==> config.mk <==
export PLATFORM = asap7
export DESIGN_NAME = decoder_stage_sequencer
export DESIGN_NICKNAME = d
export VERILOG_FILES = /design/src/rtl/decoder_pkg.sv /design/src/rtl/decoder_stage_sequencer_stream_feeder.sv /design/src/rtl/decoder_stage_sequencer.sv
export SDC_FILE = /design/constraint.sdc
export NUM_CORES = 1
export LEC_CHECK = 0
export BUFFER_PORTS_ARGS = -buffer_cell BUFx2_ASAP7_75t_R
export CAP_MARGIN = 20
export CORE_UTILIZATION = 40
export CORNER = TC
export CTS_CLUSTER_DIAMETER = 8
export DETAILED_ROUTE_END_ITERATION = 16
export GPL_TIMING_DRIVEN = 0
export PLACE_DENSITY_LB_ADDON = 0.25
export SETUP_SLACK_MARGIN = 5.0
export SYNTH_ARGS = -nofsm -noshare
export SYNTH_HDL_FRONTEND = slang
export SYNTH_HIERARCHICAL = 1
export SYNTH_MINIMUM_KEEP_SIZE = 0
export SYNTH_SLANG_ARGS = --single-unit
==> constraint.sdc <==
# times in ps, capacitances in fF
create_clock -name clk -period 865 [get_ports clk]
set_clock_uncertainty 15 [all_clocks]
set_input_delay 129.75 -clock clk [delete_from_list [all_inputs] [get_ports clk]]
set_output_delay 129.75 -clock clk [all_outputs]
set_load 5 [all_outputs]
==> src/rtl/decoder_pkg.sv <==
// decoder_pkg: shared state encoding, stage sizes and Q10.10 bias constants for the decoder
package decoder_pkg;
  typedef enum logic [3:0] {
    IDLE, FEED_P, WAIT_1, FEED_1, WAIT_2, FEED_2, WAIT_3, FEED_3, WAIT_D, DONE
  } state_t;
  localparam int DEF_N_PARAM = 2;
  localparam int DEF_N_L1 = 50;
  localparam int DEF_N_L2 = 100;
  localparam int DEF_N_L3 = 900;
  localparam int Q_INT_W = 10;
  localparam int Q_FRAC_W = 10;
  localparam int Q_W = Q_INT_W + Q_FRAC_W;
  localparam logic [Q_W-1:0] DEF_L3_BIAS = 20'h00CF1;
  localparam logic [Q_W-1:0] DEF_L4_BIAS = 20'h007DD;
  function automatic logic is_feed(input state_t s);
    return s inside {FEED_P, FEED_1, FEED_2, FEED_3};
  endfunction
endpackage

==> src/rtl/decoder_stage_sequencer_stream_feeder.sv <==
// stream_feeder: shared sweep counter producing upstream address and latency-aligned downstream enable
module stream_feeder #(
  parameter int ADDR_W = 13,
  parameter int READ_LAT = 1
) (
  input  logic              clk,
  input  logic              reset,
  input  logic              run,
  input  logic [ADDR_W-1:0] n,
  output logic [ADDR_W-1:0] addr,
  output logic              en,
  output logic              last
);
  localparam logic [ADDR_W-1:0] ONE = ADDR_W'(1);
  localparam logic [ADDR_W-1:0] LAT = ADDR_W'(READ_LAT);
  localparam logic [ADDR_W-1:0] LAT_M1 = ADDR_W'(READ_LAT - 1);
  logic [ADDR_W-1:0] cnt;
  // counter idles at 0 outside a sweep, so every sweep starts from a clean count
  assign last = run && cnt == n + LAT_M1;
  assign addr = cnt < n ? cnt : n - ONE;
  assign en = cnt >= LAT && cnt < n + LAT;
  always_ff @(posedge clk)
    if (!reset || !run || last) cnt <= '0;
    else cnt <= cnt + ONE;
endmodule

==> src/rtl/decoder_stage_sequencer.sv <==
// decoder_stage_sequencer: one FSM sequencing the four decoder stage handoffs through a shared feeder
module decoder_stage_sequencer
  import decoder_pkg::*;
#(
  parameter int N_PARAM = DEF_N_PARAM,
  parameter int N_L1 = DEF_N_L1,
  parameter int N_L2 = DEF_N_L2,
  parameter int N_L3 = DEF_N_L3,
  parameter int READ_LAT = 1,
  parameter int ADDR_W = 13,
  parameter int DATA_W = Q_W,
  parameter logic [DATA_W-1:0] L3_BIAS = DEF_L3_BIAS,
  parameter logic [DATA_W-1:0] L4_BIAS = DEF_L4_BIAS
) (
  input  logic              clk,
  input  logic              reset,
  input  logic              start,
  input  logic              l1_done,
  input  logic              l2_done,
  input  logic              l3_done,
  input  logic              dec_done,
  output logic [ADDR_W-1:0] param_addr,
  output logic [ADDR_W-1:0] l1_addr,
  output logic [ADDR_W-1:0] l2_addr,
  output logic [ADDR_W-1:0] l3_addr,
  output logic              l1_rd_en,
  output logic              l2_rd_en,
  output logic              l3_rd_en,
  output logic              l4_rd_en,
  output logic [DATA_W-1:0] l3_bias,
  output logic [DATA_W-1:0] l4_bias,
  output logic              busy,
  output logic [3:0]        stage,
  output logic              seq_done
);
  state_t state, next;
  logic [ADDR_W-1:0] n_sel, f_addr;
  logic f_en, f_last;
  assign n_sel = state == FEED_1 ? ADDR_W'(N_L1) :
                 state == FEED_2 ? ADDR_W'(N_L2) :
                 state == FEED_3 ? ADDR_W'(N_L3) : ADDR_W'(N_PARAM);
  stream_feeder #(.ADDR_W(ADDR_W), .READ_LAT(READ_LAT)) u_feeder (
    .clk(clk), .reset(reset), .run(is_feed(state)), .n(n_sel),
    .addr(f_addr), .en(f_en), .last(f_last)
  );
  always_comb begin
    next = state;
    case (state)
      IDLE:   next = start ? FEED_P : IDLE;
      FEED_P: next = f_last ? WAIT_1 : FEED_P;
      WAIT_1: next = l1_done ? FEED_1 : WAIT_1;
      FEED_1: next = f_last ? WAIT_2 : FEED_1;
      WAIT_2: next = l2_done ? FEED_2 : WAIT_2;
      FEED_2: next = f_last ? WAIT_3 : FEED_2;
      WAIT_3: next = l3_done ? FEED_3 : WAIT_3;
      FEED_3: next = f_last ? WAIT_D : FEED_3;
      WAIT_D: next = dec_done ? DONE : WAIT_D;
      DONE:   next = start ? DONE : IDLE;
      default: next = IDLE;
    endcase
  end
  always_ff @(posedge clk)
    if (!reset) begin
      state <= IDLE;
      l3_bias <= '0;
      l4_bias <= '0;
    end else begin
      state <= next;
      if (state == IDLE && start) l3_bias <= '0;
      if (state == IDLE && start) l4_bias <= '0;
      if (state == WAIT_2 && l2_done) l3_bias <= L3_BIAS;
      if (state == WAIT_3 && l3_done) l4_bias <= L4_BIAS;
    end
  // only the handoff owning the current FEED state sees the feeder
  assign param_addr = state == FEED_P ? f_addr : '0;
  assign l1_addr = state == FEED_1 ? f_addr : '0;
  assign l2_addr = state == FEED_2 ? f_addr : '0;
  assign l3_addr = state == FEED_3 ? f_addr : '0;
  assign l1_rd_en = state == FEED_P && f_en;
  assign l2_rd_en = state == FEED_1 && f_en;
  assign l3_rd_en = state == FEED_2 && f_en;
  assign l4_rd_en = state == FEED_3 && f_en;
  assign busy = state != IDLE && state != DONE;
  assign seq_done = state == DONE;
  assign stage = state;
endmodule
## After elaboration in Yosys (flattened, before gate mapping)

Index checks and enable logic that the tools add are counted.

| storage, ports and cells | value |
|---|---|
| flip-flop bits (word level) | 33 |
| memories kept | 0 |
| bits in read-only memories | 0 |
| input port bits | 7 |
| output and inout port bits | 102 |
| bits in latches | 0 |
| RAM bits | 0 |

| operators by class | value |
|---|---|
| shifts and indexed selects | 0 |
| multiplexer cells | 23 |
| div/mod/pow operators | 0 |
| reduce and logical (&&, ||, !) cells | 19 |
| $lt $le $gt $ge | 3 |
| equality and inequality tests | 11 |
| $add $sub $neg | 3 |
| bitwise operators | 0 |
| multipliers | 0 |

Operators by type and width:

| operator | count |
|---|---|
| $mux 13 | 5 |
| $pmux 4 s10 | 1 |
| $mux 10 | 3 |
| $mux 12 | 2 |
| $mux 11 | 2 |
| $eq 4x3->1 const B | 4 |
| $add 13x1->13 const B | 1 |
| $eq 13x10->1 | 1 |
| $ge 13x1->1 const B | 1 |
| $lt 13x10->1 | 1 |
| $lt 13x13->1 | 1 |
| $add 10x1->11 const B | 1 |
| $sub 10x1->11 const B | 1 |
| $logic_and 1x1->1 | 10 |
| $eq 4x2->1 const B | 2 |
| $eq 4x4->1 const B | 2 |
| $mux 4 | 2 |
| $reduce_bool 4->1 | 2 |
| $mux 1 | 5 |
| $eq 4x1->1 const B | 1 |
| $logic_not 4->1 | 1 |
| $mux 2 | 2 |
| $ne 4x4->1 const B | 1 |
| $reduce_bool 2->1 | 2 |
| 3 further kinds | 5 |

## Depth between registers and ports, before layout

Gate-level depths: netlist of run 1.

| depth | value |
|---|---|
| depth in word-level cells | 8 |
| depth in mapped cells | 14 |

## By module

Netlist of run 1, hierarchy kept.

Modules (own cells, without submodules):

| module | area an instance (sq um) | seq. area each (sq um) | instances | cells each |
|---|---|---|---|---|
| stream_feeder | 28.037 | 3.791 | 1 | 238 |
| decoder_stage_sequencer | 16.344 | 1.750 | 1 | 155 |

## Worst setup path after synthesis of run 1

No wires, ideal clock.

| path | value |
|---|---|
| path kind | register to output |
| from | reg state[1] (netlist: stage[1]) |
| to | out l2_addr[11] |
| cell stages (with the launch flop) | 14 |
| setup slack | 268.1 ps |
| arrival | 452.2 ps |
| required time | 720.2 ps |
| cells stage by stage | DFFHQNx1 BUFx6f INVx3 AND3x4 BUFx3 BUFx2 XNOR2x2 OR3x1 OR4x1 AO22x1 BUFx2 AO22x1 OAI21x1 AND2x2 |

| on the way | value |
|---|---|
| longest elaborated chain between the ends | 7 |
| elaborated cells on any way between the ends | 10 |

Ends and longest elaborated chain:

| what | RTL line | RTL |
|---|---|---|
| start: declaration | decoder_stage_sequencer.sv:36 | `state_t state, next;` |
| start signal: assignment | decoder_stage_sequencer.sv:68 | `state <= next;` |
| $eq 4x3->1 | decoder_stage_sequencer.sv:41 | `state == FEED_3 ? ADDR_W'(N_L3) : ADDR_W'(N_PARAM);` |
| $mux 10 | decoder_stage_sequencer.sv:41 |  |
| $mux 10 | decoder_stage_sequencer.sv:40 | `state == FEED_2 ? ADDR_W'(N_L2) :` |
| $mux 10 (*) | decoder_stage_sequencer.sv:39 | `assign n_sel = state == FEED_1 ? ADDR_W'(N_L1) :` |
| named net n_sel[7] | decoder_stage_sequencer.sv:37 | `logic [ADDR_W-1:0] n_sel, f_addr;` |
| $lt 13x10->1 / $sub 10x1->11 (equally long branches) | decoder_stage_sequencer_stream_feeder.sv:20 | `assign addr = cnt < n ? cnt : n - ONE;` |
| $mux 13 (*) | decoder_stage_sequencer_stream_feeder.sv:20 |  |
| named net f_addr[11] | decoder_stage_sequencer.sv:37 |  |
| $mux 13 (*) | decoder_stage_sequencer.sv:77 | `assign l2_addr = state == FEED_2 ? f_addr : '0;` |
| end: declaration | decoder_stage_sequencer.sv:24 | `output logic [ADDR_W-1:0] l2_addr,` |

Mark *: on every way through the listed nets, which the timed path passes. The rest lies on a longest branch.

## Worst setup path in the final report of run 1

| path | value |
|---|---|
| from | reg state[0] (netlist: stage[0]) |
| to | out l2_addr[11] |

The elaborated chain is that of the path after synthesis.

==> results of run 1 <==
[cell families after synthesis]
family	Yosys count	synth area share
xor gates and xnor gates	27	0.09790
buffers and inverters	89	0.1570
DFF	19	0.1248
AOI/OAI and AO/OA	83	0.2244
and+or+nand+nor	173	0.3919
other	1	0.0009855
adders and majority gates	1	0.002957
[routing by layer]
layer,vias up,track usage
M5,0,0.01481
M2,1876,0.1614
M7,-,0
M6,0,0
M4,46,0.02031
M1,1529,-
M3,175,0.1552
[cell type report]
| type | count | area share |
|---|---|---|
| flip-flops and latches | 19 | 0.1009 |
| multi-input cells | 284 | 0.5798 |
| plain buffers | 74 | 0.1124 |
| clock buffers | 4 | 0.007703 |
| inverters | 15 | 0.01461 |
| well taps | 76 | 0.04037 |
| repair buffers | 84 | 0.1116 |
| tie cells | 41 | 0.03267 |
[stage by stage]
| step | utilization | area [um2] | instances | total power [uW] | worst slack, ps |
|---|---|---|---|---|---|
| after floorplan | - | 46.13 | 433 | 42.73 | 268.1 |
| after global placement | 0.5068 | 54.47 | 593 | 44.41 | 215.9 |
| after detailed placement | 0.5068 | 54.47 | 593 | 44.47 | 211.5 |
| after CTS | 0.5107 | 54.89 | 597 | 60.21 | 154.5 |
| after global routing | 0.5107 | 54.89 | 597 | 61.95 | 136.7 |
| final | 0.5107 | 54.89 | 597 | 60.18 | 157.5 |
[tightest hold or removal path, stage by stage (launching register included)]
cell and delay (ps):
DFFHQNx1 57, NOR2x1 13, OA21x2 23
[cell usage after synthesis, types with 3 or more instances]
library cell and n:
AND5x1 6, BUFx2 61, AOI21x1 3, OR3x1 18, BUFx4f 4, XOR2x2 11
AND2x2 51, OA21x2 17, AND3x1 20, AO221x1 4, AO21x1 14, OAI21x1 19
AND2x4 19, OR4x1 6, INVx1 12, NOR2x1 8, BUFx3 5, XNOR2x2 15
AO22x1 9, DFFHQNx1 19, NAND2x1 12, OA211x2 7, OR2x2 10, OA22x2 3
AND4x1 11
[power groups by stage]
stage               combinational, uW  clock, uW  sequential, uW
CTS                              17.0       16.9            26.3
global placement                 16.9          0            27.5
global route                     18.1       17.6            26.3
finish                           17.2       16.6            26.3
floorplan                        15.2          0            27.5
detailed placement               16.9          0            27.5
[registers in the layout (all words and copies together), names as in the netlist]
signal / count
stage: 4
u_feeder/cnt: 13
l4_bias: 1
l3_bias: 1
[final timing paths]
path / slack [ps] / endpoint / from / cells past startpoint
hold / removal: 60 / l4_bias[9]$_SDFFE_PN0P_ / l4_bias[9]$_SDFFE_PN0P_ / 2
hold reg to reg: 60 / l4_bias[9]$_SDFFE_PN0P_ / l4_bias[9]$_SDFFE_PN0P_ / 2
setup reg to reg: 365 / stage[2]$_SDFF_PN0_ / stage[0]$_SDFF_PN0_ / 13
setup / recovery: 158 / l2_addr[11] / stage[0]$_SDFF_PN0_ / 13
==> flow_summary.toml, run 1 <==
[timing]
hold_viol = 0
fin_crit_sh = 0.8179
finalMaxSlewViolations = 0
setup_viol = 0
relSlewSlack = 0.8099
max_freq_mhz = 1413
setup_tns_ps = 0
whs_ps = 59.87
worst_pin_slew_ps = 60.85
rsz0062_at_grt = "no"
finalCriticalPeriod_ps = 707.5

[die]
die_x_um = 12.53
num_rows = 38
fp.dieH_um = 12.53
ios = 109
die-area_um2 = 157.1
coreArea_um2 = 107.5
initial_core_util = 0.4129

[yosys]
synthCells = 393
yosys_warnings = 33
syn_area_um2 = 44.38
yosys-top-cells-area = "DFFHQNx1, AND2x2, BUFx2, AND2x4, XNOR2x2"
yosys.area.top_type = "DFFHQNx1"
synth_top_area_frac = 0.1248
synth.distinct_cells = 47
ys_async_sr_fraction = 0
synthFlopType = "DFFHQNx1"
ys_seq_area_frac = 0.1248
avgSynthCellArea_um2 = 0.1129
synth.ff_latch_count = 19

[cells_and_area]
finalNetCount = 529
final_common_cell = "BUFx2"
fillers = 572
mostFrequentLayoutCells = "BUFx2, AND2x2, TIELOx1"
syn_to_final_growth_pct = 23.68
multi_input_area_um2 = 31.83
antennaDiodeCount = 0
final-seq-area_um2 = 5.540
drive_gt1_frac = 0.5969

[route]
wl_m3_um = 466
viasPerCell = 6.074
maxUsedRoutingLayer = "M5"
vias = 3626
wire_per_inst_um = 1.598
wl_um = 954
ant_nets = 0
wl_m2_um = 362
drt_iter0_markers = 111
wl_m4_um = 85
drc = 0
dr.pass1.iters = 3

[worst_setup_path]
critPathKind = "flip-flop to primary output"
start_kind = "flip-flop"
path_cells = "NOR2x2 -> AND3x4 -> BUFx3 -> BUFx2 -> XNOR2x2 -> OR3x1 -> OR4x1 -> AO22x1 -> BUFx2 -> AO22x1 -> OAI21x1 -> AND2x2 -> BUFx2"
endpoint_kind = "primary output"
max_stage_delay_ps = 79
worst-path-buf-inv = 4
crit_family = "simple AND/OR/NAND/NOR gates"
cp.required_ps = 720
crit_arrival_ps = 563
slowest_stage = "DFFHQNx1"
critPathMaxFanout = 15
crit_top_cell = "BUFx2"

[clocking]
clk_pin_slew_worst_paths_ps = 33
numCtsBuffers = 3
clk_latency_ps = 46
cts_max_level = 1
hold_buffers = 0
ctsResizeCount = 0
cts_root_buffer = "BUFx2"
cts_num_sinks = 19
post-cts-setup-buffer-count = 0
clock_path_buffers = 2
cts_tree = "built"

[global_route]
grt_pass1_wl_um = 1558
track_usage = 0.07281
overflow = 0
grt_max_degree = 17
grt_pass1_vias = 3541

[job]
cap_violations = 0

[power_and_ir_drop]
p_comb_frac = 0.286
p_per_area_nw_per_um2 = 1096
p_leak_uw = 0.06754
power_frac_clock = 0.276
seq_power_share = 0.438
peakVddDrop_mv = 0.4444
p_int_uw = 41.58
p_sw_frac = 0.3079
p_switching_uw = 18.53

[placement]
io_buffers = 84
dp_hpwl_um = 793.3
gp_congestion = 0.5529

[hold_path]
min_path_type = "flip-flop to flip-flop"

[status]
status = "finished clean"
Note: power is estimated with default switching activity, not from simulation.
==> run 2, diff against run 1 <==
- clock period: 865 -> 662 ps (I/O delays scaled with it)
==> run 2 against run 1 <==
Wire length down 0.21%. Die area unchanged. Register-to-register slack got worse by 200 ps. Sequential power up 30%. Non-clock buffer count grew 3. Worst setup slack worse by 130 ps. Design area increased by 0.96%. Flip-flop and latch count is the same. First-iteration DRC count up 21%. Core utilization rose by 0.49 points. Highest routed layer unchanged.
==> flow_summary.toml, run 2 (synthesized netlist as in run 1, its figures left out) <==
[clocking]
cts_root_buffer = "BUFx2"
clk_latency_ps = 46
cts_max_level = 1
numCtsBuffers = 3
cts_tree = "built"
clk_pin_slew_worst_paths_ps = 32
clock_path_buffers = 2
cts_num_sinks = 19

[worst_setup_path]
cp.required_ps = 548
critPathMaxFanout = 15
endpoint_kind = "primary output"
start_kind = "flip-flop"
critPathKind = "flip-flop to primary output"
crit_arrival_ps = 522

[die]
fp.dieH_um = 12.53
die-area_um2 = 157.1
die_x_um = 12.53
ios = 109
coreArea_um2 = 107.5
initial_core_util = 0.4129
num_rows = 38

[timing]
setup_slack_ps = 26.10
finalMaxSlewViolations = 0
fin_crit_sh = 0.9606
relSlewSlack = 0.8114
finalCriticalPeriod_ps = 635.9
rsz0062_at_grt = "no"
max_freq_mhz = 1573
whs_ps = 59.96
setup_tns_ps = 0
setup_viol = 0
hold_viol = 0
worst_pin_slew_ps = 60.34

[cells_and_area]
finalNetCount = 532
final_common_cell = "BUFx2"
mostFrequentLayoutCells = "BUFx2, AND2x2, TIELOx1"
antennaDiodeCount = 0
largest_register_ffs = 13
layout.cells.non_filler = 600
drive_gt1_frac = 0.6031
largest-register = "u_feeder/cnt"
syn_to_final_growth_pct = 24.87

[route]
wire_per_inst_um = 1.587
dr.pass1.iters = 4
vias = 3646
ant_nets = 0
wl_m2_um = 358
wl_m3_um = 464
drc = 0
drt_iter0_markers = 134
viasPerCell = 6.077
wl_m4_um = 89
wl_um = 952

[power_and_ir_drop]
power_uw = 78.92
power_frac_clock = 0.273
peakVddDrop_mv = 0.5732
p_sw_frac = 0.3054
p_comb_frac = 0.294
p_per_area_nw_per_um2 = 1424
p_leak_uw = 0.06892
p_int_uw = 54.75
seq_power_share = 0.434
p_switching_uw = 24.11

[placement]
dp_hpwl_um = 793.3
dp.cells = 593
gp_congestion = 0.5529
io_buffers = 84
preCtsSetupSlack_ps = 38.95

[job]
cap_violations = 0

[global_route]
overflow = 0
grt_pass1_vias = 3540
grt_max_degree = 17
grt_pass1_wl_um = 1558
track_usage = 0.07285

[status]
status = "finished clean"

[hold_path]
min_path_type = "flip-flop to flip-flop"
-- run 2: per-stage QoR --
step / util / area [um2]
final: 0.5156 / 55.42
after global routing: 0.5156 / 55.42
after CTS: 0.5129 / 55.13
after detailed placement: 0.5068 / 54.47
after global placement: 0.5068 / 54.47
after floorplan: - / 46.13
-- run 2: final timing paths --
| kind | start | end | slack, ps | depth (start not counted) |
|---|---|---|---|---|
| max | stage[0]$_SDFF_PN0_ | l2_addr[11] | 26 | 14 |
| min reg2reg | l4_bias[9]$_SDFFE_PN0P_ | l4_bias[9]$_SDFFE_PN0P_ | 60 | 2 |
| min | l4_bias[9]$_SDFFE_PN0P_ | l4_bias[9]$_SDFFE_PN0P_ | 60 | 2 |
| max reg2reg | stage[0]$_SDFF_PN0_ | stage[2]$_SDFF_PN0_ | 162 | 16 |
-- run 2: cell type report --
type                       instances  area [um2]
tap                               76       2.216
buffer                            74       6.342
clock buffer                       4      0.4228
inverter                          15      0.8019
sequential                        19       5.555
tie                               41       1.793
multi-input combinational        284       31.84
fill                             566       52.07
timing repair buffer              87       6.444
-- run 2: power by group through the flow --
stage / Combinational (uW) / Sequential, uW / Clock, uW
after floorplan: 19.9 / 35.9 / 0
after global placement: 22.0 / 36.0 / 0
after detailed placement: 22.1 / 36.0 / 0
after CTS: 22.5 / 34.3 / 22.1
after global routing: 24.3 / 34.2 / 22.9
final: 23.2 / 34.2 / 21.5
-- run 2: what timing repair did --
item | 4_1_cts | 5_1_grt
endpoints found under the setup margin | 48 | 44
cloned | 0 | 0
resized for setup | 7 | 2
hold buffers | 0 | 0
setup buffers | 1 | 2
-- run 2: per-layer routing --
metal | vias to the layer above | share of wire | track usage
M3 | 188 | 0.49 | 0.1554
M2 | 1877 | 0.38 | 0.1614
M6 | 0 | 0 | 0
M4 | 46 | 0.093 | 0.02031
M1 | 1535 | - | -
M7 | - | 0 | 0
M5 | 0 | 0.040 | 0.01481
-- run 2: critical path, stage by stage (launching register included) --
cell,delay (ps)
DFFHQNx2,65
BUFx3,24
NOR2x2,13
AND3x4,34
BUFx4f,31
BUFx6f,28
XNOR2x2,36
OR3x1,30
OR4x1,44
AO22x2,37
BUFx3,29
AO22x1,33
OAI21x1,15
AND2x2,25
BUFx2,26
